Note: the PDK is modified. The flow below ran on IHP SG13G2 with a modified .lib file, in which the cells' delays, pin capacitances and power were randomly rescaled. The results are therefore not those of the original IHP SG13G2. The other PDK files (.lef, .gds, wire RC) are unchanged.

$ cat src/rtl/spi_master_tx.sv
// SPI mode-0 (CPOL=0, CPHA=0) master, MSB first.
// Shifts words from a valid/ready source out on spi_mosi while capturing
// spi_miso into a parallel word. Words presented at the burst point are
// chained under a single chip-select assertion.
module spi_master_tx #(
    parameter int DATA_W  = 8,
    parameter int CLK_DIV = 2
) (
    input  logic              clk,
    input  logic              rst,
    input  logic [DATA_W-1:0] tx_data,
    input  logic              tx_valid,
    output logic              tx_ready,
    output logic [DATA_W-1:0] rx_data,
    output logic              rx_valid,
    output logic              busy,
    output logic              spi_sck,
    output logic              spi_mosi,
    input  logic              spi_miso,
    output logic              spi_cs
);

    localparam int CNT_W = $clog2(CLK_DIV + 1);
    localparam int BIT_W = $clog2(DATA_W + 1);

    typedef enum logic [2:0] {
        S_IDLE,
        S_SETUP,
        S_SHIFT,
        S_HOLD,
        S_GAP
    } state_t;

    state_t            r_state;
    state_t            w_state_next;
    logic [CNT_W-1:0]  r_cnt;
    logic [CNT_W-1:0]  w_cnt_next;
    logic [BIT_W-1:0]  r_bit_cnt;
    logic [BIT_W-1:0]  w_bit_cnt_next;
    logic [DATA_W-1:0] r_tx_shift;
    logic [DATA_W-1:0] w_tx_shift_next;
    logic [DATA_W-1:0] r_rx_shift;
    logic [DATA_W-1:0] w_rx_shift_next;
    logic [DATA_W-1:0] r_rx_data;
    logic [DATA_W-1:0] w_rx_data_next;
    logic              r_rx_valid;
    logic              w_rx_valid_next;
    logic              r_sck;
    logic              w_sck_next;
    logic              r_mosi;
    logic              w_mosi_next;
    logic              r_cs;
    logic              w_cs_next;
    logic              r_busy;
    logic              w_busy_next;

    logic w_half_end;
    logic w_last_bit;
    logic w_burst_pt;
    logic w_hs;

    // Last clk cycle of the current SCK half-period (or of SETUP/HOLD/GAP).
    assign w_half_end = (r_cnt == CNT_W'(CLK_DIV - 1));
    // All DATA_W rising edges of the current word have been issued.
    assign w_last_bit = (r_bit_cnt == BIT_W'(DATA_W));
    // Final cycle of the last SCK-high phase: a new word may chain here.
    assign w_burst_pt = (r_state == S_SHIFT) && r_sck && w_half_end && w_last_bit;

    assign tx_ready = (r_state == S_IDLE) || w_burst_pt;
    assign w_hs     = tx_valid && tx_ready;

    assign rx_data  = r_rx_data;
    assign rx_valid = r_rx_valid;
    assign busy     = r_busy;
    assign spi_sck  = r_sck;
    assign spi_mosi = r_mosi;
    assign spi_cs   = r_cs;

    // Next-state and datapath decode; every register holds unless a case updates it.
    always_comb begin
        w_state_next    = r_state;
        w_cnt_next      = r_cnt;
        w_bit_cnt_next  = r_bit_cnt;
        w_tx_shift_next = r_tx_shift;
        w_rx_shift_next = r_rx_shift;
        w_rx_data_next  = r_rx_data;
        w_rx_valid_next = 1'b0;
        w_sck_next      = r_sck;
        w_mosi_next     = r_mosi;
        w_cs_next       = r_cs;
        w_busy_next     = r_busy;

        unique case (r_state)
            S_IDLE: begin
                if (w_hs) begin
                    w_tx_shift_next = tx_data;
                    w_mosi_next     = tx_data[DATA_W-1];
                    w_cs_next       = 1'b0;
                    w_busy_next     = 1'b1;
                    w_cnt_next      = '0;
                    w_bit_cnt_next  = '0;
                    w_state_next    = S_SETUP;
                end
            end

            S_SETUP: begin
                if (w_half_end) begin
                    // First rising edge: sample MISO on the edge that raises SCK.
                    w_cnt_next      = '0;
                    w_sck_next      = 1'b1;
                    w_rx_shift_next = {r_rx_shift[DATA_W-2:0], spi_miso};
                    w_bit_cnt_next  = r_bit_cnt + BIT_W'(1);
                    w_state_next    = S_SHIFT;
                end else begin
                    w_cnt_next = r_cnt + CNT_W'(1);
                end
            end

            S_SHIFT: begin
                if (!w_half_end) begin
                    w_cnt_next = r_cnt + CNT_W'(1);
                end else begin
                    w_cnt_next = '0;
                    if (!r_sck) begin
                        w_sck_next      = 1'b1;
                        w_rx_shift_next = {r_rx_shift[DATA_W-2:0], spi_miso};
                        w_bit_cnt_next  = r_bit_cnt + BIT_W'(1);
                    end else begin
                        w_sck_next = 1'b0;
                        if (w_last_bit) begin
                            // Word complete: publish the capture, then chain or close.
                            w_rx_data_next  = r_rx_shift;
                            w_rx_valid_next = 1'b1;
                            if (w_hs) begin
                                w_tx_shift_next = tx_data;
                                w_mosi_next     = tx_data[DATA_W-1];
                                w_bit_cnt_next  = '0;
                            end else begin
                                w_state_next = S_HOLD;
                            end
                        end else begin
                            w_tx_shift_next = {r_tx_shift[DATA_W-2:0], 1'b0};
                            w_mosi_next     = r_tx_shift[DATA_W-2];
                        end
                    end
                end
            end

            S_HOLD: begin
                // MOSI keeps its last bit while CS is held after the final fall.
                if (w_half_end) begin
                    w_cnt_next   = '0;
                    w_cs_next    = 1'b1;
                    w_mosi_next  = 1'b0;
                    w_state_next = S_GAP;
                end else begin
                    w_cnt_next = r_cnt + CNT_W'(1);
                end
            end

            S_GAP: begin
                if (w_half_end) begin
                    w_cnt_next   = '0;
                    w_busy_next  = 1'b0;
                    w_state_next = S_IDLE;
                end else begin
                    w_cnt_next = r_cnt + CNT_W'(1);
                end
            end

            default: begin
                w_state_next = S_IDLE;
            end
        endcase
    end

    // State and datapath registers with synchronous reset (aborts any transfer).
    always_ff @(posedge clk) begin
        if (rst) begin
            r_state    <= S_IDLE;
            r_cnt      <= '0;
            r_bit_cnt  <= '0;
            r_tx_shift <= '0;
            r_rx_shift <= '0;
            r_rx_data  <= '0;
            r_rx_valid <= 1'b0;
            r_sck      <= 1'b0;
            r_mosi     <= 1'b0;
            r_cs       <= 1'b1;
            r_busy     <= 1'b0;
        end else begin
            r_state    <= w_state_next;
            r_cnt      <= w_cnt_next;
            r_bit_cnt  <= w_bit_cnt_next;
            r_tx_shift <= w_tx_shift_next;
            r_rx_shift <= w_rx_shift_next;
            r_rx_data  <= w_rx_data_next;
            r_rx_valid <= w_rx_valid_next;
            r_sck      <= w_sck_next;
            r_mosi     <= w_mosi_next;
            r_cs       <= w_cs_next;
            r_busy     <= w_busy_next;
        end
    end

endmodule

$ cat config.mk
export PLATFORM = ihp-sg13g2
export DESIGN_NAME = spi_master_tx
export DESIGN_NICKNAME = d
export VERILOG_FILES = /design/src/rtl/spi_master_tx.sv
export SDC_FILE = /design/constraint.sdc
export NUM_CORES = 1
export LEC_CHECK = 0
export BUFFER_PORTS_ARGS = -buffer_cell sg13g2_buf_2
export CAP_MARGIN = 20
export CORE_UTILIZATION = 50
export DETAILED_ROUTE_END_ITERATION = 7
export HOLD_SLACK_MARGIN = 0.02
export LIB_FILES = /design/modified/sg13g2_stdcell_typ_1p20V_25C.lib
export PLACE_DENSITY = 0.72
export SLEW_MARGIN = 10
export SYNTH_ARGS = -nofsm -noshare
export SYNTH_HDL_FRONTEND = slang
export SYNTH_SLANG_ARGS = --single-unit
$ cat constraint.sdc
create_clock -name clk -period 1.1 [get_ports clk]
set_input_delay 0.275 -clock clk [delete_from_list [all_inputs] [get_ports clk]]
set_output_delay 0.275 -clock clk [all_outputs]
set_load 0.005 [all_outputs]
$ cat ihp-sg13g2_excerpts/config.mk
# From ihp-sg13g2/config.mk (excerpt)
# The design's config.mk overrides what is set with ?=.
export DONT_USE_CELLS += \
sg13g2_lgcp_1 \
sg13g2_sighold \
sg13g2_slgcp_1 \
sg13g2_dfrbp_2
export IO_PLACER_V ?= Metal2
export IO_PLACER_H ?= Metal3
export CORE_MARGIN ?= 17.5
export PLACE_DENSITY ?= 0.65
export MIN_ROUTING_LAYER    ?= Metal2
export MAX_ROUTING_LAYER    ?= Metal5
$ cat ihp-sg13g2_excerpts/tech.lef
# From ihp-sg13g2/lef/sg13g2_tech.lef (excerpt)
LAYER Metal1
  TYPE ROUTING ;
  DIRECTION HORIZONTAL ;
  PITCH 0.42 ;
  WIDTH 0.16 ;
END Metal1
LAYER Metal2
  TYPE ROUTING ;
  DIRECTION VERTICAL ;
  PITCH 0.48 ;
  WIDTH 0.20 ;
END Metal2
LAYER Metal3
  TYPE ROUTING ;
  DIRECTION HORIZONTAL ;
  PITCH 0.42 ;
  WIDTH 0.20 ;
END Metal3
LAYER Metal4
  TYPE ROUTING ;
  DIRECTION VERTICAL ;
  PITCH 0.48 ;
  WIDTH 0.20 ;
END Metal4
LAYER Metal5
  TYPE ROUTING ;
  DIRECTION HORIZONTAL ;
  PITCH 0.42 ;
  WIDTH 0.20 ;
END Metal5
# From ihp-sg13g2/lef/sg13g2_stdcell.lef (excerpt)
SITE CoreSite
  CLASS CORE ;
  SIZE 0.48 BY 3.78 ;
END CoreSite
$ cat ihp-sg13g2_excerpts/setRC.tcl
# From ihp-sg13g2/setRC.tcl (excerpt)
# kohm/um and pF/um, for estimates until the routed wires are extracted.
set_layer_rc -layer Metal2 -resistance 2.53519E-03 -capacitance 1.69121E-04
set_layer_rc -layer Metal3 -resistance 1.54329E-03 -capacitance 1.82832E-04
set_layer_rc -layer Metal4 -resistance 6.31424E-04 -capacitance 1.66454E-04
set_layer_rc -layer Metal5 -resistance 6.84051E-04 -capacitance 8.57431E-05
set_wire_rc -signal -resistance 2.07259E-03 -capacitance 1.73072E-04
set_wire_rc -clock -resistance 2.48603E-03 -capacitance 1.44812E-04
$ cat ihp-sg13g2_excerpts/modified/cells.lib
/* Modified .lib (not the original IHP SG13G2 values) */
/* An excerpt, not the whole library; the values are the modified ones that the flow read. It holds,
   for a selection of cell families, the type with the most total area after synthesis of run 1.
   Some cells of the worst setup path after synthesis of run 1 are included. Some of that path's
   arcs have their delay table, with only the index points near the path's slews and loads. Of an
   arc's conditions, only those that set its delay on the path are kept. Further tables are
   examples, with their first few index points only. Other cells, attributes and tables are omitted.
   */
/* /design/modified/sg13g2_stdcell_typ_1p20V_25C.lib (modified) */
library (sg13g2_stdcell_typ_1p20V_25C) {
  delay_model : table_lookup;
  capacitive_load_unit (1,pf);
  leakage_power_unit : "1pW";
  time_unit : "1ns";
  voltage_unit : "1V";
  input_threshold_pct_fall : 50;
  input_threshold_pct_rise : 50;
  nom_voltage : 1.2;
  output_threshold_pct_fall : 50;
  output_threshold_pct_rise : 50;
  slew_lower_threshold_pct_fall : 20;
  slew_lower_threshold_pct_rise : 20;
  slew_upper_threshold_pct_fall : 80;
  slew_upper_threshold_pct_rise : 80;
  power_lut_template (POWER_7x7ds1) {
    variable_1 : input_transition_time;
    variable_2 : total_output_net_capacitance;
  }
  lu_table_template (TIMING_DELAY_7x7ds1) {
    variable_1 : input_net_transition;
    variable_2 : total_output_net_capacitance;
  }
  power_lut_template (passive_POWER_7x1ds1) {
    variable_1 : input_transition_time;
  }
  cell (sg13g2_a21o_2) {
    area : 14.5152;
    pin (X) {
      direction : "output";
      function : "((A1*A2)+B1)";
      max_capacitance : 0.6;
      timing () {
        related_pin : "A2";
        timing_sense : positive_unate;
        timing_type : combinational;
        when : "!B1";
        cell_fall (TIMING_DELAY_7x7ds1) {
          index_1 ("0.0186, 0.0966, 0.174");
          index_2 ("0.001, 0.0468");
          values ( \
            "0.111861, 0.18075", \
            "0.140393, 0.209335", \
            "0.161911, 0.232007" \
          );
        }
      }
    }
    pin (A1) {
      direction : "input";
      capacitance : 0.00269582;
    }
    pin (A2) {
      direction : "input";
      capacitance : 0.00268991;
    }
    pin (B1) {
      direction : "input";
      capacitance : 0.00255613;
    }
  }
  cell (sg13g2_a21oi_1) {
    area : 9.072;
    cell_leakage_power : 132.793;
    pin (Y) {
      direction : "output";
      function : "!((A1*A2)+B1)";
      max_capacitance : 0.3;
      internal_power () {
        related_pin : "B1";
        rise_power (POWER_7x7ds1) {
          index_1 ("0.0186, 0.0966");
          index_2 ("0.001, 0.0234");
          values ( \
            "0.00348355, 0.00417859", \
            "0.00339122, 0.00379202" \
          );
        }
      }
    }
    pin (A1) {
      direction : "input";
      capacitance : 0.00280295;
    }
    pin (A2) {
      direction : "input";
      capacitance : 0.00283603;
    }
    pin (B1) {
      direction : "input";
      capacitance : 0.00267681;
    }
  }
  cell (sg13g2_and2_1) {
    area : 9.072;
    cell_leakage_power : 165.132;
    pin (X) {
      direction : "output";
      function : "(A*B)";
      max_capacitance : 0.3;
      timing () {
        related_pin : "A";
        timing_sense : positive_unate;
        timing_type : combinational;
        cell_rise (TIMING_DELAY_7x7ds1) {
          index_1 ("0.0186, 0.0966, 0.174");
          index_2 ("0.001, 0.0234, 0.039");
          values ( \
            "0.0662975, 0.135082, 0.178785", \
            "0.0984872, 0.168245, 0.211872", \
            "0.119611, 0.190195, 0.234048" \
          );
        }
      }
    }
    pin (A) {
      direction : "input";
      capacitance : 0.00249171;
    }
    pin (B) {
      direction : "input";
      capacitance : 0.0024854;
    }
  }
  cell (sg13g2_buf_1) {
    area : 7.2576;
    cell_leakage_power : 113.627;
    pin (X) {
      direction : "output";
      function : "A";
      max_capacitance : 0.3;
    }
    pin (A) {
      direction : "input";
      capacitance : 0.0027387;
    }
  }
  cell (sg13g2_buf_4) {
    area : 14.5152;
    pin (X) {
      direction : "output";
      function : "A";
      max_capacitance : 1.2;
      timing () {
        related_pin : "A";
        timing_sense : positive_unate;
        timing_type : combinational;
        cell_fall (TIMING_DELAY_7x7ds1) {
          index_1 ("0.0186, 0.0966, 0.174");
          index_2 ("0.001, 0.0936, 0.156");
          values ( \
            "0.0399645, 0.0810534, 0.103718", \
            "0.0639009, 0.105635, 0.1284", \
            "0.079696, 0.122765, 0.14551" \
          );
        }
      }
    }
    pin (A) {
      direction : "input";
      capacitance : 0.0044796;
    }
  }
  cell (sg13g2_dfrbpq_1) {
    area : 48.9888;
    cell_leakage_power : 311.415;
    pin (Q) {
      direction : "output";
      function : "IQ";
      max_capacitance : 0.3;
      timing () {
        related_pin : "CLK";
        timing_sense : non_unate;
        timing_type : rising_edge;
        cell_rise (TIMING_DELAY_7x7ds1) {
          index_1 ("0.0186, 0.0966");
          index_2 ("0.0234, 0.039");
          values ( \
            "0.146227, 0.174816", \
            "0.171403, 0.200068" \
          );
        }
      }
    }
    pin (CLK) {
      direction : "input";
      capacitance : 0.00371137;
      internal_power () {
        rise_power (passive_POWER_7x1ds1) {
          index_1 ("0.0186, 0.0966");
          values ( \
            "0.0106049, 0.0102341" \
          );
        }
      }
    }
    pin (D) {
      direction : "input";
      capacitance : 0.00190229;
    }
    pin (RESET_B) {
      direction : "input";
      capacitance : 0.00681612;
    }
    ff (IQ,IQN) {
      clear : "RESET_B'";
      clocked_on : "CLK";
      next_state : "D";
    }
  }
  cell (sg13g2_inv_1) {
    area : 5.4432;
    cell_leakage_power : 74.9738;
    pin (Y) {
      direction : "output";
      function : "!(A)";
      max_capacitance : 0.3;
      timing () {
        related_pin : "A";
        timing_sense : negative_unate;
        timing_type : combinational;
        cell_rise (TIMING_DELAY_7x7ds1) {
          index_1 ("0.0186, 0.0966");
          index_2 ("0.001, 0.0234, 0.039");
          values ( \
            "0.0119275, 0.0492402, 0.0743195", \
            "0.0231034, 0.0738798, 0.0999584" \
          );
        }
      }
    }
    pin (A) {
      direction : "input";
      capacitance : 0.00329757;
    }
  }
  cell (sg13g2_mux2_2) {
    area : 19.9584;
    cell_leakage_power : 293.827;
    pin (X) {
      direction : "output";
      function : "(!S*A0)+(S*A1)";
      max_capacitance : 0.6;
      timing () {
        related_pin : "A0";
        timing_sense : positive_unate;
        timing_type : combinational;
        cell_rise (TIMING_DELAY_7x7ds1) {
          index_1 ("0.0186, 0.0966, 0.174");
          index_2 ("0.001, 0.0468");
          values ( \
            "0.0702089, 0.130854", \
            "0.0995974, 0.160592", \
            "0.120948, 0.183223" \
          );
        }
      }
    }
    pin (A0) {
      direction : "input";
      capacitance : 0.00371459;
    }
    pin (A1) {
      direction : "input";
      capacitance : 0.00385286;
    }
    pin (S) {
      direction : "input";
      capacitance : 0.00675652;
    }
  }
  cell (sg13g2_nand2_1) {
    area : 7.2576;
    cell_leakage_power : 98.3072;
    pin (Y) {
      direction : "output";
      function : "!(A*B)";
      max_capacitance : 0.3;
      internal_power () {
        related_pin : "B";
        rise_power (POWER_7x7ds1) {
          index_1 ("0.0186, 0.0966, 0.174");
          index_2 ("0.001, 0.0234");
          values ( \
            "0.00299231, 0.00321864", \
            "0.0027583, 0.00300982", \
            "0.00293676, 0.00291522" \
          );
        }
      }
    }
    pin (A) {
      direction : "input";
      capacitance : 0.00331882;
    }
    pin (B) {
      direction : "input";
      capacitance : 0.00342484;
    }
  }
  cell (sg13g2_nand4_1) {
    area : 10.8864;
    pin (Y) {
      direction : "output";
      function : "!(A*B*C*D)";
      max_capacitance : 0.3;
      timing () {
        related_pin : "D";
        timing_sense : negative_unate;
        timing_type : combinational;
        cell_fall (TIMING_DELAY_7x7ds1) {
          index_1 ("0.0186, 0.0966");
          index_2 ("0.001, 0.0234");
          values ( \
            "0.0779789, 0.245237", \
            "0.102266, 0.272586" \
          );
        }
      }
    }
    pin (A) {
      direction : "input";
      capacitance : 0.00330168;
    }
    pin (B) {
      direction : "input";
      capacitance : 0.00346189;
    }
    pin (C) {
      direction : "input";
      capacitance : 0.00348343;
    }
    pin (D) {
      direction : "input";
      capacitance : 0.00344924;
    }
  }
  cell (sg13g2_nor2b_2) {
    area : 12.7008;
    pin (Y) {
      direction : "output";
      function : "!(A+!B_N)";
      max_capacitance : 0.6;
      timing () {
        related_pin : "B_N";
        timing_sense : positive_unate;
        timing_type : combinational;
        cell_rise (TIMING_DELAY_7x7ds1) {
          index_1 ("0.0186, 0.0966, 0.174");
          index_2 ("0.001, 0.0468");
          values ( \
            "0.0502767, 0.136948", \
            "0.0746138, 0.161361", \
            "0.0907712, 0.178026" \
          );
        }
      }
    }
    pin (A) {
      direction : "input";
      capacitance : 0.00731643;
    }
    pin (B_N) {
      direction : "input";
      capacitance : 0.00345781;
    }
  }
  cell (sg13g2_nor3_1) {
    area : 9.072;
    cell_leakage_power : 77.0181;
    pin (Y) {
      direction : "output";
      function : "!(A+B+C)";
      max_capacitance : 0.3;
    }
    pin (A) {
      direction : "input";
      capacitance : 0.00388416;
    }
    pin (B) {
      direction : "input";
      capacitance : 0.00389872;
    }
    pin (C) {
      direction : "input";
      capacitance : 0.0037394;
    }
  }
  cell (sg13g2_o21ai_1) {
    area : 9.072;
    cell_leakage_power : 154.501;
    pin (Y) {
      direction : "output";
      function : "!((A1+A2)*B1)";
      max_capacitance : 0.3;
      timing () {
        related_pin : "A2";
        timing_sense : negative_unate;
        timing_type : combinational;
        cell_rise (TIMING_DELAY_7x7ds1) {
          index_1 ("0.0186, 0.0966, 0.174");
          index_2 ("0.001, 0.0234");
          values ( \
            "0.0625777, 0.231509", \
            "0.0940502, 0.269631", \
            "0.11614, 0.306871" \
          );
        }
      }
    }
    pin (A1) {
      direction : "input";
      capacitance : 0.00343898;
    }
    pin (A2) {
      direction : "input";
      capacitance : 0.00340741;
    }
    pin (B1) {
      direction : "input";
      capacitance : 0.00327382;
    }
  }
  cell (sg13g2_or2_1) {
    area : 9.072;
    cell_leakage_power : 130.98;
    pin (X) {
      direction : "output";
      function : "(A+B)";
      max_capacitance : 0.3;
      timing () {
        related_pin : "A";
        timing_sense : positive_unate;
        timing_type : combinational;
        cell_rise (TIMING_DELAY_7x7ds1) {
          index_1 ("0.0186, 0.0966, 0.174");
          index_2 ("0.001, 0.0234, 0.039");
          values ( \
            "0.0484754, 0.105213, 0.142566", \
            "0.0804361, 0.137624, 0.175022", \
            "0.101047, 0.158983, 0.196346" \
          );
        }
      }
    }
    pin (A) {
      direction : "input";
      capacitance : 0.00318469;
    }
    pin (B) {
      direction : "input";
      capacitance : 0.00296328;
    }
  }
  cell (sg13g2_tiehi) {
    area : 7.2576;
    cell_leakage_power : 60.3887;
    pin (L_HI) {
      direction : "output";
      function : "1";
    }
  }
  cell (sg13g2_xnor2_1) {
    area : 14.5152;
    cell_leakage_power : 111.017;
    pin (Y) {
      direction : "output";
      function : "!(A^B)";
      max_capacitance : 0.3;
      timing () {
        related_pin : "A";
        timing_sense : non_unate;
        timing_type : combinational;
        cell_rise (TIMING_DELAY_7x7ds1) {
          index_1 ("0.0186, 0.0966, 0.174");
          index_2 ("0.001, 0.0234, 0.039");
          values ( \
            "0.042429, 0.145404, 0.215551", \
            "0.0639115, 0.170495, 0.240926", \
            "0.0772568, 0.192166, 0.263206" \
          );
        }
      }
    }
    pin (A) {
      direction : "input";
      capacitance : 0.00635262;
    }
    pin (B) {
      direction : "input";
      capacitance : 0.00574979;
    }
  }
}
(results with the modified .lib)
# == After elaboration in Yosys (flattened, before gate mapping) ==
# Cells that the tools add are included.
# word_totals
reg_bits,38
inputBits,12
out_inout_bits,14
word_cells,99
# op_classes
add_sub_neg,2
n_eq_ne,16
muxes,42
bitwise,3
reduce_logical,25
# ops
operator,count
$mux W8,7
$pmux W8 S2,2
$mux W3,8
$mux W4,5
$ne A2 B2 Y1 const B,9
$reduce_and A4 Y1,4
$pmux W3 S5,1
$pmux W4 S3,1
$reduce_and A3 Y1,4
$mux W1,11
$reduce_bool A2 Y1,5
$reduce_and A8 Y1,1
$reduce_or A4 Y1,2
$eq A3 B2 Y1 const B,2
$pmux W1 S2,3
$reduce_bool A3 Y1,2
$add A4 B1 Y4 const B,1
$eq A4 B4 Y1 const B,1
$logic_and A1 B1 Y1,4
$mux W2,2
$pmux W2 S2,1
$eq A3 B1 Y1 const B,1
$eq A3 B3 Y1 const B,1
$logic_not A3 Y1,1
other kinds (7),9

# == Logic depth before layout (Yosys ltp) ==
# Gate-level depths: netlist of run 1.
# logic_depth
ltp_word,11
depth_mapped,7

# == Worst setup path before layout of run 1 ==
# Ideal clock, no wire load.
# synth_path
path_type,register to register
from,register r_cnt[0]
to,register r_mosi (netlist: spi_mosi)
setup_ns,0.087
arrival_ns,0.705
path_slack_ns,0.309
stages_incl_launch_ff,7
n_path_buf,1
path_cell_list,dfrbpq_1 > nor2b_2 > nand4_1 > buf_4 > a21o_2 > o21ai_1 > a221oi_1
# synth_via
elab_chain_cells,10
word_cells_on_any_way,13
cone_classes,3 x eq/ne; 5 x mux; 5 x reduce/logical
# synth_rtl
element,line,text
"start, declared",36,logic [CNT_W-1:0] r_cnt;
"start signal, assigned",193,r_cnt <= w_cnt_next;
$eq A2 B1 Y1 *,63,assign w_half_end = (r_cnt == CNT_W'(CLK_DIV - 1));
$logic_and A1 B1 Y1 (2 in series),67,assign w_burst_pt = (r_state == S_SHIFT) && r_sck && w_half_end && w_last_bit;
$logic_or A1 B1 Y1,69,assign tx_ready = (r_state == S_IDLE) || w_burst_pt;
$logic_and A1 B1 Y1,70,assign w_hs = tx_valid && tx_ready;
$mux W1 (4 in series),n/a,
$pmux W1 S3,n/a,
"end signal, assigned",200,r_mosi <= w_mosi_next;
"end, declared",50,logic r_mosi;
# Mark *: on every way between the ends. The rest lies on a longest branch, timed or not. The select of a mux whose other input is x is not followed.
# A chain may end at the register's enable or synchronous reset.

# == Final worst setup path of run 1 ==
# layout_path
from,register r_cnt[0]
to,output port tx_ready
# layout_via
elab_chain_cells,4
# layout_rtl
element,line,text
$eq A2 B1 Y1,63,
$logic_and A1 B1 Y1 (2 in series),67,
$logic_or A1 B1 Y1,69,
"end, declared",13,"output logic tx_ready,"
# Every way passes these cells.

# == Use of the excerpt's cells after synthesis of run 1 ==
# synth_cell_usage
cell,count,area_um2
dfrbpq_1,37,1812.6
a21oi_1,37,335.7
nand2_1,42,304.8
o21ai_1,15,136.1
nor3_1,7,63.5
buf_1,8,58.1
and2_1,4,36.3
or2_1,4,36.3
xnor2_1,2,29.0
inv_1,5,27.2
nor2b_2,2,25.4
nand4_1,2,21.8
mux2_2,1,20.0
a21o_2,1,14.5
buf_4,1,14.5
tiehi,1,7.3
types not in the excerpt (20),49,531.4
all cells,218,3474.3

# == Cell delays on the worst setup path before layout of run 1 ==
# Ideal clock, no wire load.
# synth_launch
path_type,register to register
launch_clock_arrival_ns,0.0000
# synth_arcs
cell,arc,edges,input_slew_ns,fanout,load_cap_pF,cell_delay_ns
dfrbpq_1,CLK -> Q,rise -> rise,0.0000,6,0.0272,0.1471
nor2b_2,B_N -> Y,rise -> rise,0.0780,3,0.0107,0.0872
nand4_1,D -> Y,rise -> fall,0.0412,1,0.0043,0.1097
buf_4,A -> X,fall -> fall,0.0874,7,0.0282,0.0733
a21o_2,A2 -> X,fall -> fall,0.0244,5,0.0165,0.1373
o21ai_1,A2 -> Y,fall -> rise,0.0454,1,0.0027,0.0865
a221oi_1,B1 -> Y,rise -> fall,0.0723,1,0.0019,0.0637
# synth_path_end
arrival_ns,0.7048
required_ns,1.0135
path_slack_ns,0.3086

(results with the modified .lib)
==> impl_metrics.yaml, run 1 <==
outcome:
  outcome: "complete, no violations"
route:
  routed_wire_length_per_instance_um: 20.85
  antenna_violating_nets_post_route: 0
  route.detailed.vias_per_inst: 5.820
  route.detailed.drc: 0
  drt-pass1-iter-count: 4
  vias: 1717
  totalWireLength_um: 6150
  drt-initial-drc-count: 105
sta:
  timing_hold_violations_final: 0
  post-route-worst-setup-slack_ns: 0.06915
  pins_over_their_fanout_limit: 0
  finalClockSkew_ns: 0.002436
  timing.final.max_slew_violations: 0
  fmaxAchievable_ghz: 0.9701
  min_period_over_period_pct: 93.71
  slew_at_the_pin_closest_to_its_max_slew_limit_ns: 0.2540
  setup_viol: 0
  finalSetupTns_ns: 0
  setup_repair_after_global_routing_missed_its_margin: "false"
  finalWorstPathRequiredPeriod_ns: 1.031
  max_slew_margin_pct: 89.87
cts:
  cts_hold_repair.buffers: 0
  clk_pin_slew_ns: 0.03
  cts_setup_buffers: 0
  tritoncts_clock_tree: "built"
  cts_sinks: 37
  cts-root-to-sink-buffers: 2
  post_cts_resize_count: 0
  cts-buffers-inserted: 9
  clk-insertion-delay-late_ns: 0.14
  cts-root-buf: "sg13g2_buf_4"
  cts_h_tree_lvls: 3
synth:
  yosys_most_used_dff: "sg13g2_dfrbpq_1"
  yosysWarnings: 1
  share_of_synthesized_area_occupied_by_flip_flops_and_latches_pct: 52.17
  synth_cells: 218
  synth_largest_type_area_fraction_pct: 52.17
  yosys-top-cells-area: "sg13g2_dfrbpq_1 (52%), sg13g2_a21oi_1 (9.7%), sg13g2_nand2_1 (8.8%)"
  synth_area_per_cell_um2: 15.94
  synth_cell_types: 36
  synth.ff_latch_count: 37
  synthesis.area_um2: 3475
  synth_area_leader_cell: "sg13g2_dfrbpq_1"
die:
  die_height_um: 118.4
  core_um2: 6592
  die_area_um2: 14010
  row_count: 21
  die-width_um: 118.4
  ioPinCount: 26
  tap_cells: 0
  initial_core_util_pct: 52.71
pwr:
  peakVddDrop_mv: 5.817
  report.power.total_mw: 2.931
  power.density_nw_per_um2: 710.0
  total_leakage_power_nw: 165.1
setup_path:
  start_kind: "flop"
  cp_max_fo: 6
  cpMaxStageDelayCell: "sg13g2_dfrbpq_1"
  worst_setup_startpoint: "r_cnt[0]$_SDFFE_PP0P_"
  rr_startpoint: "r_cnt[0]$_SDFFE_PP0P_"
  worst_path_largest_cell_delay_ns: 0.17
  setup.worst_path.class: "reg -> out"
  worst_path_dominant_cell_family: "simple AND/OR/NAND/NOR gates"
  setup.worst_path.end_class: "output port"
  crit_chain: "nor2b_2 > nand4_1 > buf_1 > a21oi_1 > buf_2"
  critical_path_arrival_ns: 0.76
  cp.buffers_inverters: 2
  critical_path_required_ns: 0.82
min_path:
  hold_path_class: "reg -> reg"
  worst_hold_startpoint: "rx_data[1]$_SDFFE_PP0P_"
global_routing:
  globalRouteOverflowTotal: 0
  grt_pass1_wl_um: 10200
  largest_net_degree_at_the_start_of_global_routing: 9
  grt_usage_pct: 6.532
  number_of_antenna_violations_at_the_first_check_in_global_routing: 0
  first_global_vias: 1752
cells_and_area:
  diodes: 0
  area_growth_pct: 18.80
  stdcell_area_um2: 4128
  commonest_non_fill_non_tap_cell_in_the_layout: "sg13g2_nand2_1"
  final_cell_mix: "sg13g2_nand2_1 (42), sg13g2_a21oi_1 (37), sg13g2_dfrbpq_1 (37), sg13g2_tiehi (37), sg13g2_buf_2 (26)"
  drive_gt1_share_pct: 15.93
  nNetsFinal: 306
job:
  number_of_max_cap_violations: 0
placement:
  placement_cell_area_um2: 3974
  numPortBuffers: 25
  place.detailed.hpwl_um: 4673
  dp_slack_ns: 0.1399
  place.gp.congestion: 0.4927
==> flip-flops by register name (all words and copies together), names as in the netlist <==
register,flops
spi_sck,1
r_state,3
rx_data,8
busy,1
rx_valid,1
r_bit_cnt,4
r_tx_shift,7
r_rx_shift,8
spi_mosi,1
spi_cs,1
r_cnt,2
==> stage by stage <==
stage                     util (%)  hold slack (ns)  cells
after global placement       60.28           0.2042    282
after detailed placement     60.28           0.2071    282
after global routing         62.62           0.2256    295
after floorplan                  -           0.1954    254
after CTS                    62.51           0.2122    294
final                        62.62           0.2096    295
==> tightest hold or removal path: stages, from the launching register on <==
cell             delay, ns
sg13g2_dfrbpq_1       0.11
sg13g2_nand2_1        0.03
sg13g2_a21oi_1        0.04
==> cells by family after synthesis <==
| group | synth area share (%) |
|---|---|
| AO/OA/AOI/OAI | 19.00 |
| XOR/XNOR | 0.8356 |
| buffers and inverters | 3.865 |
| flip-flops | 52.17 |
| multiplexers | 1.097 |
| other | 0.2089 |
| AND/OR/NAND/NOR | 22.82 |
==> power by group <==
group          switching, mW  internal, mW
Clock                  0.362         0.449
Combinational          0.156         0.128
Sequential            0.0270          1.81
==> worst paths after layout <==
path	end	cells after the start	slack, ns
max	tx_ready	5	0.07
min	rx_data[1]$_SDFFE_PP0P_	2	0.21
max reg2reg	r_rx_shift[3]$_SDFFE_PP0P_	6	0.17
min reg2reg	rx_data[1]$_SDFFE_PP0P_	2	0.21
==> cells in the mapped netlist (2+ instances only) <==
cell type and number:
sg13g2_nor2b_1 2, sg13g2_a21oi_1 37, sg13g2_nor3_1 7, sg13g2_nand4_1 2
sg13g2_a21o_1 2, sg13g2_dfrbpq_1 37, sg13g2_nand2b_1 3, sg13g2_buf_2 3
sg13g2_nand3_1 9, sg13g2_nor2_2 2, sg13g2_a221oi_1 4, sg13g2_buf_1 8
sg13g2_or2_1 4, sg13g2_and2_1 4, sg13g2_nor2b_2 2, sg13g2_a22oi_1 7
sg13g2_nand2_1 42, sg13g2_xnor2_1 2, sg13g2_nand3b_1 2, sg13g2_o21ai_1 15
sg13g2_nor2_1 5, sg13g2_inv_1 5
==> cell type report <==
cell class                 instances  area, um^2
fill                             376        2464
sequential                        37        1813
multi-input combinational        162        1520
timing repair buffer              41       344.7
tie                               37       268.5
clock buffer                       9       130.6
inverter                           6       34.47
clock inverter                     3       16.33
==> metal layers <==
layer	vias to the layer above	wire length (um)	track usage [%]	part of all wire [%]
Metal5	-	0	0	0
Metal4	0	138	0	2.2
Metal3	32	2889	10.55	47
Metal2	774	3122	16.26	51
Metal1	911	-	-	-
(Power assumes the default switching activity.)
==> inputs of run 2 (changes only) <==
--- a/config.mk
+++ b/config.mk
@@ -12,6 +12,7 @@
 export HOLD_SLACK_MARGIN = 0.02
 export LIB_FILES = /design/modified/sg13g2_stdcell_typ_1p20V_25C.lib
 export PLACE_DENSITY = 0.72
+export RECOVER_POWER = 25
 export SLEW_MARGIN = 10
 export SYNTH_ARGS = -nofsm -noshare
 export SYNTH_HDL_FRONTEND = slang
(results with the modified .lib)
==> impl_metrics.yaml, run 2 (same netlist as run 1, synthesis figures left out) <==
route:
  routed_wire_length_per_instance_um: 20.83
  route.detailed.vias_per_inst: 5.827
  route.detailed.drc: 0
  vias: 1719
  totalWireLength_um: 6146
  antenna_violating_nets_post_route: 0
  drt-pass1-iter-count: 4
  drt-initial-drc-count: 106
pwr:
  comb_power_share_pct: 9.6
  peakVddDrop_mv: 5.812
  power.sequential.fraction_pct: 62.7
  netSwitchingPower_uw: 544.1
  total_leakage_power_nw: 165.3
  clockPowerShare_pct: 27.7
  switching_share_pct: 18.59
  internal_power_mw: 2.383
  power.density_nw_per_um2: 712.5
cells_and_area:
  final_cell_mix: "sg13g2_nand2_1 (42), sg13g2_a21oi_1 (37), sg13g2_dfrbpq_1 (37), sg13g2_tiehi (37), sg13g2_buf_1 (26)"
  diodes: 0
  filler_cell_count: 378
  drive_gt1_share_pct: 12.20
  area_growth_pct: 18.22
  commonest_non_fill_non_tap_cell_in_the_layout: "sg13g2_nand2_1"
  postLayoutCoreUtil_pct: 62.32
  stdcell_count: 295
  nNetsFinal: 306
sta:
  finalSetupTns_ns: 0
  min_period_over_period_pct: 93.72
  setup_viol: 0
  finalClockSkew_ns: 0.002319
  setup_repair_after_global_routing_missed_its_margin: "false"
  fmaxAchievable_ghz: 0.9701
  max_slew_margin_pct: 89.87
  timing_hold_violations_final: 0
  pins_over_their_fanout_limit: 0
  slew_at_the_pin_closest_to_its_max_slew_limit_ns: 0.2540
  post-route-worst-setup-slack_ns: 0.06913
  fin_hold_ws_ns: 0.2085
  timing.final.max_slew_violations: 0
  finalWorstPathRequiredPeriod_ns: 1.031
setup_path:
  start_kind: "flop"
  setup.worst_path.end_class: "output port"
  setup.worst_path.class: "reg -> out"
  cp_max_fo: 6
  timing.reg2reg.setup_slack_ns: 0.17
  critical_path_required_ns: 0.82
  critical_path_arrival_ns: 0.76
global_routing:
  number_of_antenna_violations_at_the_first_check_in_global_routing: 0
  first_global_vias: 1752
  grt_pass1_wl_um: 10200
  largest_net_degree_at_the_start_of_global_routing: 9
  globalRouteOverflowTotal: 0
  grt_usage_pct: 6.532
cts:
  cts-root-to-sink-buffers: 2
  post_cts_resize_count: 0
  cts_setup_buffers: 0
  clk-insertion-delay-late_ns: 0.14
  cts_sinks: 37
  cts_h_tree_lvls: 3
  cts_hold_repair.buffers: 0
  clk_pin_slew_ns: 0.03
  tritoncts_clock_tree: "built"
  cts-buffers-inserted: 9
  cts-root-buf: "sg13g2_buf_4"
die:
  die-width_um: 118.4
  ioPinCount: 26
  initial_core_util_pct: 52.71
  row_count: 21
  tap_cells: 0
  die_height_um: 118.4
  die_area_um2: 14010
  core_um2: 6592
placement:
  place.gp.congestion: 0.4927
  numPortBuffers: 25
  place.detailed.hpwl_um: 4673
  placed_cells_incl_taps: 282
  dp_slack_ns: 0.1399
outcome:
  outcome: "complete, no violations"
min_path:
  hold_path_class: "reg -> reg"
job:
  number_of_max_cap_violations: 0
[run 2: cell types whose count changed in the layout (fill, tap and decap cells not counted)]
cell / change
sg13g2_buf_2: -11
sg13g2_buf_1: +11
[run 2: power groups by stage]
stage          sequential (mW)  clock (mW)  combinational (mW)
6_report                  1.84       0.811               0.281
5_1_grt                   1.84       0.887               0.309
4_1_cts                   1.84       0.831               0.280
3_5_place_dp              1.85           0               0.278
3_3_place_gp              1.85           0               0.273
2_1_floorplan             1.84           0               0.200
[run 2: path summary, 6_finish.rpt]
kind,from,cells past startpoint,end
worst max-delay path,r_cnt[0]$_SDFFE_PP0P_,5,tx_ready
worst min-delay path,rx_data[1]$_SDFFE_PP0P_,2,rx_data[1]$_SDFFE_PP0P_
worst max register to register,r_cnt[0]$_SDFFE_PP0P_,6,r_rx_shift[3]$_SDFFE_PP0P_
worst min register to register,rx_data[1]$_SDFFE_PP0P_,2,rx_data[1]$_SDFFE_PP0P_
[run 2: critical path, stage by stage (launching register included)]
cell	delay (ns)
sg13g2_dfrbpq_1	0.17
sg13g2_nor2b_2	0.11
sg13g2_nand4_1	0.11
sg13g2_buf_1	0.09
sg13g2_a21oi_1	0.08
sg13g2_buf_2	0.06
[run 2: routing by layer]
layer	wire length, um	global-route usage (%)	share of wire (%)	up-vias
Metal1	-	-	-	911
Metal2	3116	16.26	51	774
Metal3	2889	10.55	47	34
Metal4	140	0	2.3	0
Metal5	0	0	0	-
[run 2: final cells by class]
cell class                      count  area, um^2  area share [%]
Clock buffer                        9       130.6           3.180
Clock inverter                      3       16.33          0.3975
Inverter                            6       34.47          0.8392
Multi-Input combinational cell    162        1520           37.01
Sequential cell                    37        1813           44.13
Tie cell                           37       268.5           6.537
Timing Repair Buffer               41       324.8           7.906
[run 2: per-stage QoR]
step	total power, mW	cell area, um^2
after floorplan	2.043	3736
after global placement	2.122	3974
after global routing	3.035	4108
after detailed placement	2.128	3974
after CTS	2.946	4121
final	2.927	4108
==> inputs of run 3 (changes only) <==
==> constraint.sdc (replaced) <==
create_clock -name clk -period 1.05 [get_ports clk]
set_input_delay 0.2625 -clock clk [delete_from_list [all_inputs] [get_ports clk]]
set_output_delay 0.2625 -clock clk [all_outputs]
set_load 0.005 [all_outputs]
(results with the modified .lib)
==> impl_metrics.yaml, run 3 (same netlist as run 1, synthesis figures left out) <==
min_path:
  worst_hold_startpoint: "rx_data[4]$_SDFFE_PP0P_"
  hold_critical_path_depth: 2
  hold_end: "rx_data[4]$_SDFFE_PP0P_"
  hold_path_class: "reg -> reg"
die:
  ioPinCount: 26
  tap_cells: 0
  die_area_um2: 14010
  core_um2: 6592
  row_count: 21
  die-width_um: 118.4
  die_height_um: 118.4
  initial_core_util_pct: 52.71
route:
  antenna_violating_nets_post_route: 0
  drt-initial-drc-count: 74
  vias: 1698
  route.detailed.vias_per_inst: 5.660
  detailroute.wirelength.metal3_um: 2890
  wl_metal2_um: 2903
  totalWireLength_um: 5866
  routed_wire_length_per_instance_um: 19.55
  routed-wl-metal4_um: 63
  route.detailed.drc: 0
  drt-pass1-iter-count: 4
placement:
  place.gp.congestion: 0.4894
  dp_slack_ns: 0.1300
  place.detailed.hpwl_um: 4529
  numPortBuffers: 25
  placed_cells_incl_taps: 287
cells_and_area:
  postLayoutCoreUtil_pct: 63.20
  drive_gt1_share_pct: 13.33
  area_growth_pct: 19.90
  nNetsFinal: 311
  final_cell_mix: "sg13g2_nand2_1 (42), sg13g2_a21oi_1 (37), sg13g2_tiehi (37)"
  commonest_non_fill_non_tap_cell_in_the_layout: "sg13g2_nand2_1"
  filler_cell_count: 362
  diodes: 0
  stdcell_count: 300
setup_path:
  timing.reg2reg.setup_slack_ns: 0.15
  rr_startpoint: "r_bit_cnt[3]$_SDFFE_PP0P_"
  setup.worst_path.end_class: "output port"
  timing.rr.end: "spi_mosi$_SDFFE_PP0P_"
  cp_max_fo: 5
  worstRegToRegCells: 7
  crit_top_cell: "sg13g2_buf_2"
  crit_chain: "nor2b_2 > nand4_1 > buf_2 > a21oi_1 > buf_2"
  cpMaxStageDelayCell: "sg13g2_nand4_1"
  critical_path_required_ns: 0.79
  start_kind: "flop"
  critical_path_arrival_ns: 0.72
  setup.worst_path.class: "reg -> out"
  worst_path_largest_cell_delay_ns: 0.14
sta:
  pins_over_their_fanout_limit: 0
  fmaxAchievable_ghz: 1.019
  timing_hold_violations_final: 0
  post-route-worst-setup-slack_ns: 0.06878
  max_slew_margin_pct: 90.22
  setup_viol: 0
  fin_hold_ws_ns: 0.2065
  timing.final.max_slew_violations: 0
  slew_at_the_pin_closest_to_its_max_slew_limit_ns: 0.2453
  finalClockSkew_ns: 0.002210
  finalSetupTns_ns: 0
  finalWorstPathRequiredPeriod_ns: 0.9812
  min_period_over_period_pct: 93.45
cts:
  cts-buffers-inserted: 9
  cts_h_tree_lvls: 3
  tritoncts_clock_tree: "built"
  clk-insertion-delay-late_ns: 0.14
  cts_hold_repair.buffers: 0
  cts_sinks: 37
  clk_pin_slew_ns: 0.03
  cts-root-to-sink-buffers: 2
  cts-root-buf: "sg13g2_buf_4"
global_routing:
  grt_pass1_wl_um: 9885
  first_global_vias: 1744
  globalRouteOverflowTotal: 0
  number_of_antenna_violations_at_the_first_check_in_global_routing: 0
  grt_usage_pct: 6.232
  largest_net_degree_at_the_start_of_global_routing: 9
pwr:
  total_leakage_power_nw: 163.3
  power.density_nw_per_um2: 739.6
  peakVddDrop_mv: 5.614
job:
  number_of_max_cap_violations: 0
outcome:
  outcome: "complete, no violations"
-- run 3: how the worst max path moves through the flow --
stage | endpoint | slack, ns | startpoint | cells after the start
after CTS | tx_ready | 0.006 | r_cnt[0]$_SDFFE_PP0P_ | 5
after floorplan | spi_mosi$_SDFFE_PP0P_ | 0.26 | r_cnt[0]$_SDFFE_PP0P_ | 6
after global routing | tx_ready | -0.003 | r_bit_cnt[2]$_SDFFE_PP0P_ | 5
after global placement | rx_data[5]$_SDFFE_PP0P_ | 0.14 | r_cnt[0]$_SDFFE_PP0P_ | 6
after detailed placement | rx_data[5]$_SDFFE_PP0P_ | 0.13 | r_cnt[0]$_SDFFE_PP0P_ | 6
final | tx_ready | 0.07 | r_bit_cnt[3]$_SDFFE_PP0P_ | 5
-- run 3: power breakdown --
part / total, mW / internal (mW) / switching [mW]
Clock: 0.848 / 0.470 / 0.378
Sequential: 1.92 / 1.90 / 0.0274
Combinational: 0.309 / 0.147 / 0.162
Total: 3.08 / 2.51 / 0.568
-- run 3: layout make-up --
class	count	area (um^2)	share of cell area, %
clock buffers	9	130.6	3.136
repair buffers	46	377.4	9.059
clock inverters	3	16.33	0.3920
tie cells	37	268.5	6.446
inverters	6	34.47	0.8275
multi-input cells	162	1520	36.50
flip-flops and latches	37	1818	43.64
-- run 3: critical path: cells and delay by family (launching register included) --
kind | cells | cell delay (ns)
DFF | 1 | 0.13
buffers and inverters | 2 | 0.15
AOI/OAI and AO/OA | 1 | 0.07
and+or+nand+nor | 2 | 0.24
-- run 3: layer usage --
metal	GRT usage (%)	part of all wire, %
Metal2	14.74	49
Metal3	10.65	49
Metal4	0	1.1
Metal5	0	0.14
-- run 3: what timing repair did --
action / 4_1_cts / 5_1_grt
gates resized for setup: 0 / 4
setup buffers: 0 / 1
endpoints found under the setup margin: 0 / 1
-- run 3: per-stage QoR --
stage          area [um^2]  total power [mW]
3_3_place_gp          4024             2.242
3_5_place_dp          4024             2.244
2_1_floorplan         3736             2.140
5_1_grt               4166             3.198
4_1_cts               4171             3.099
6_report              4166             3.081
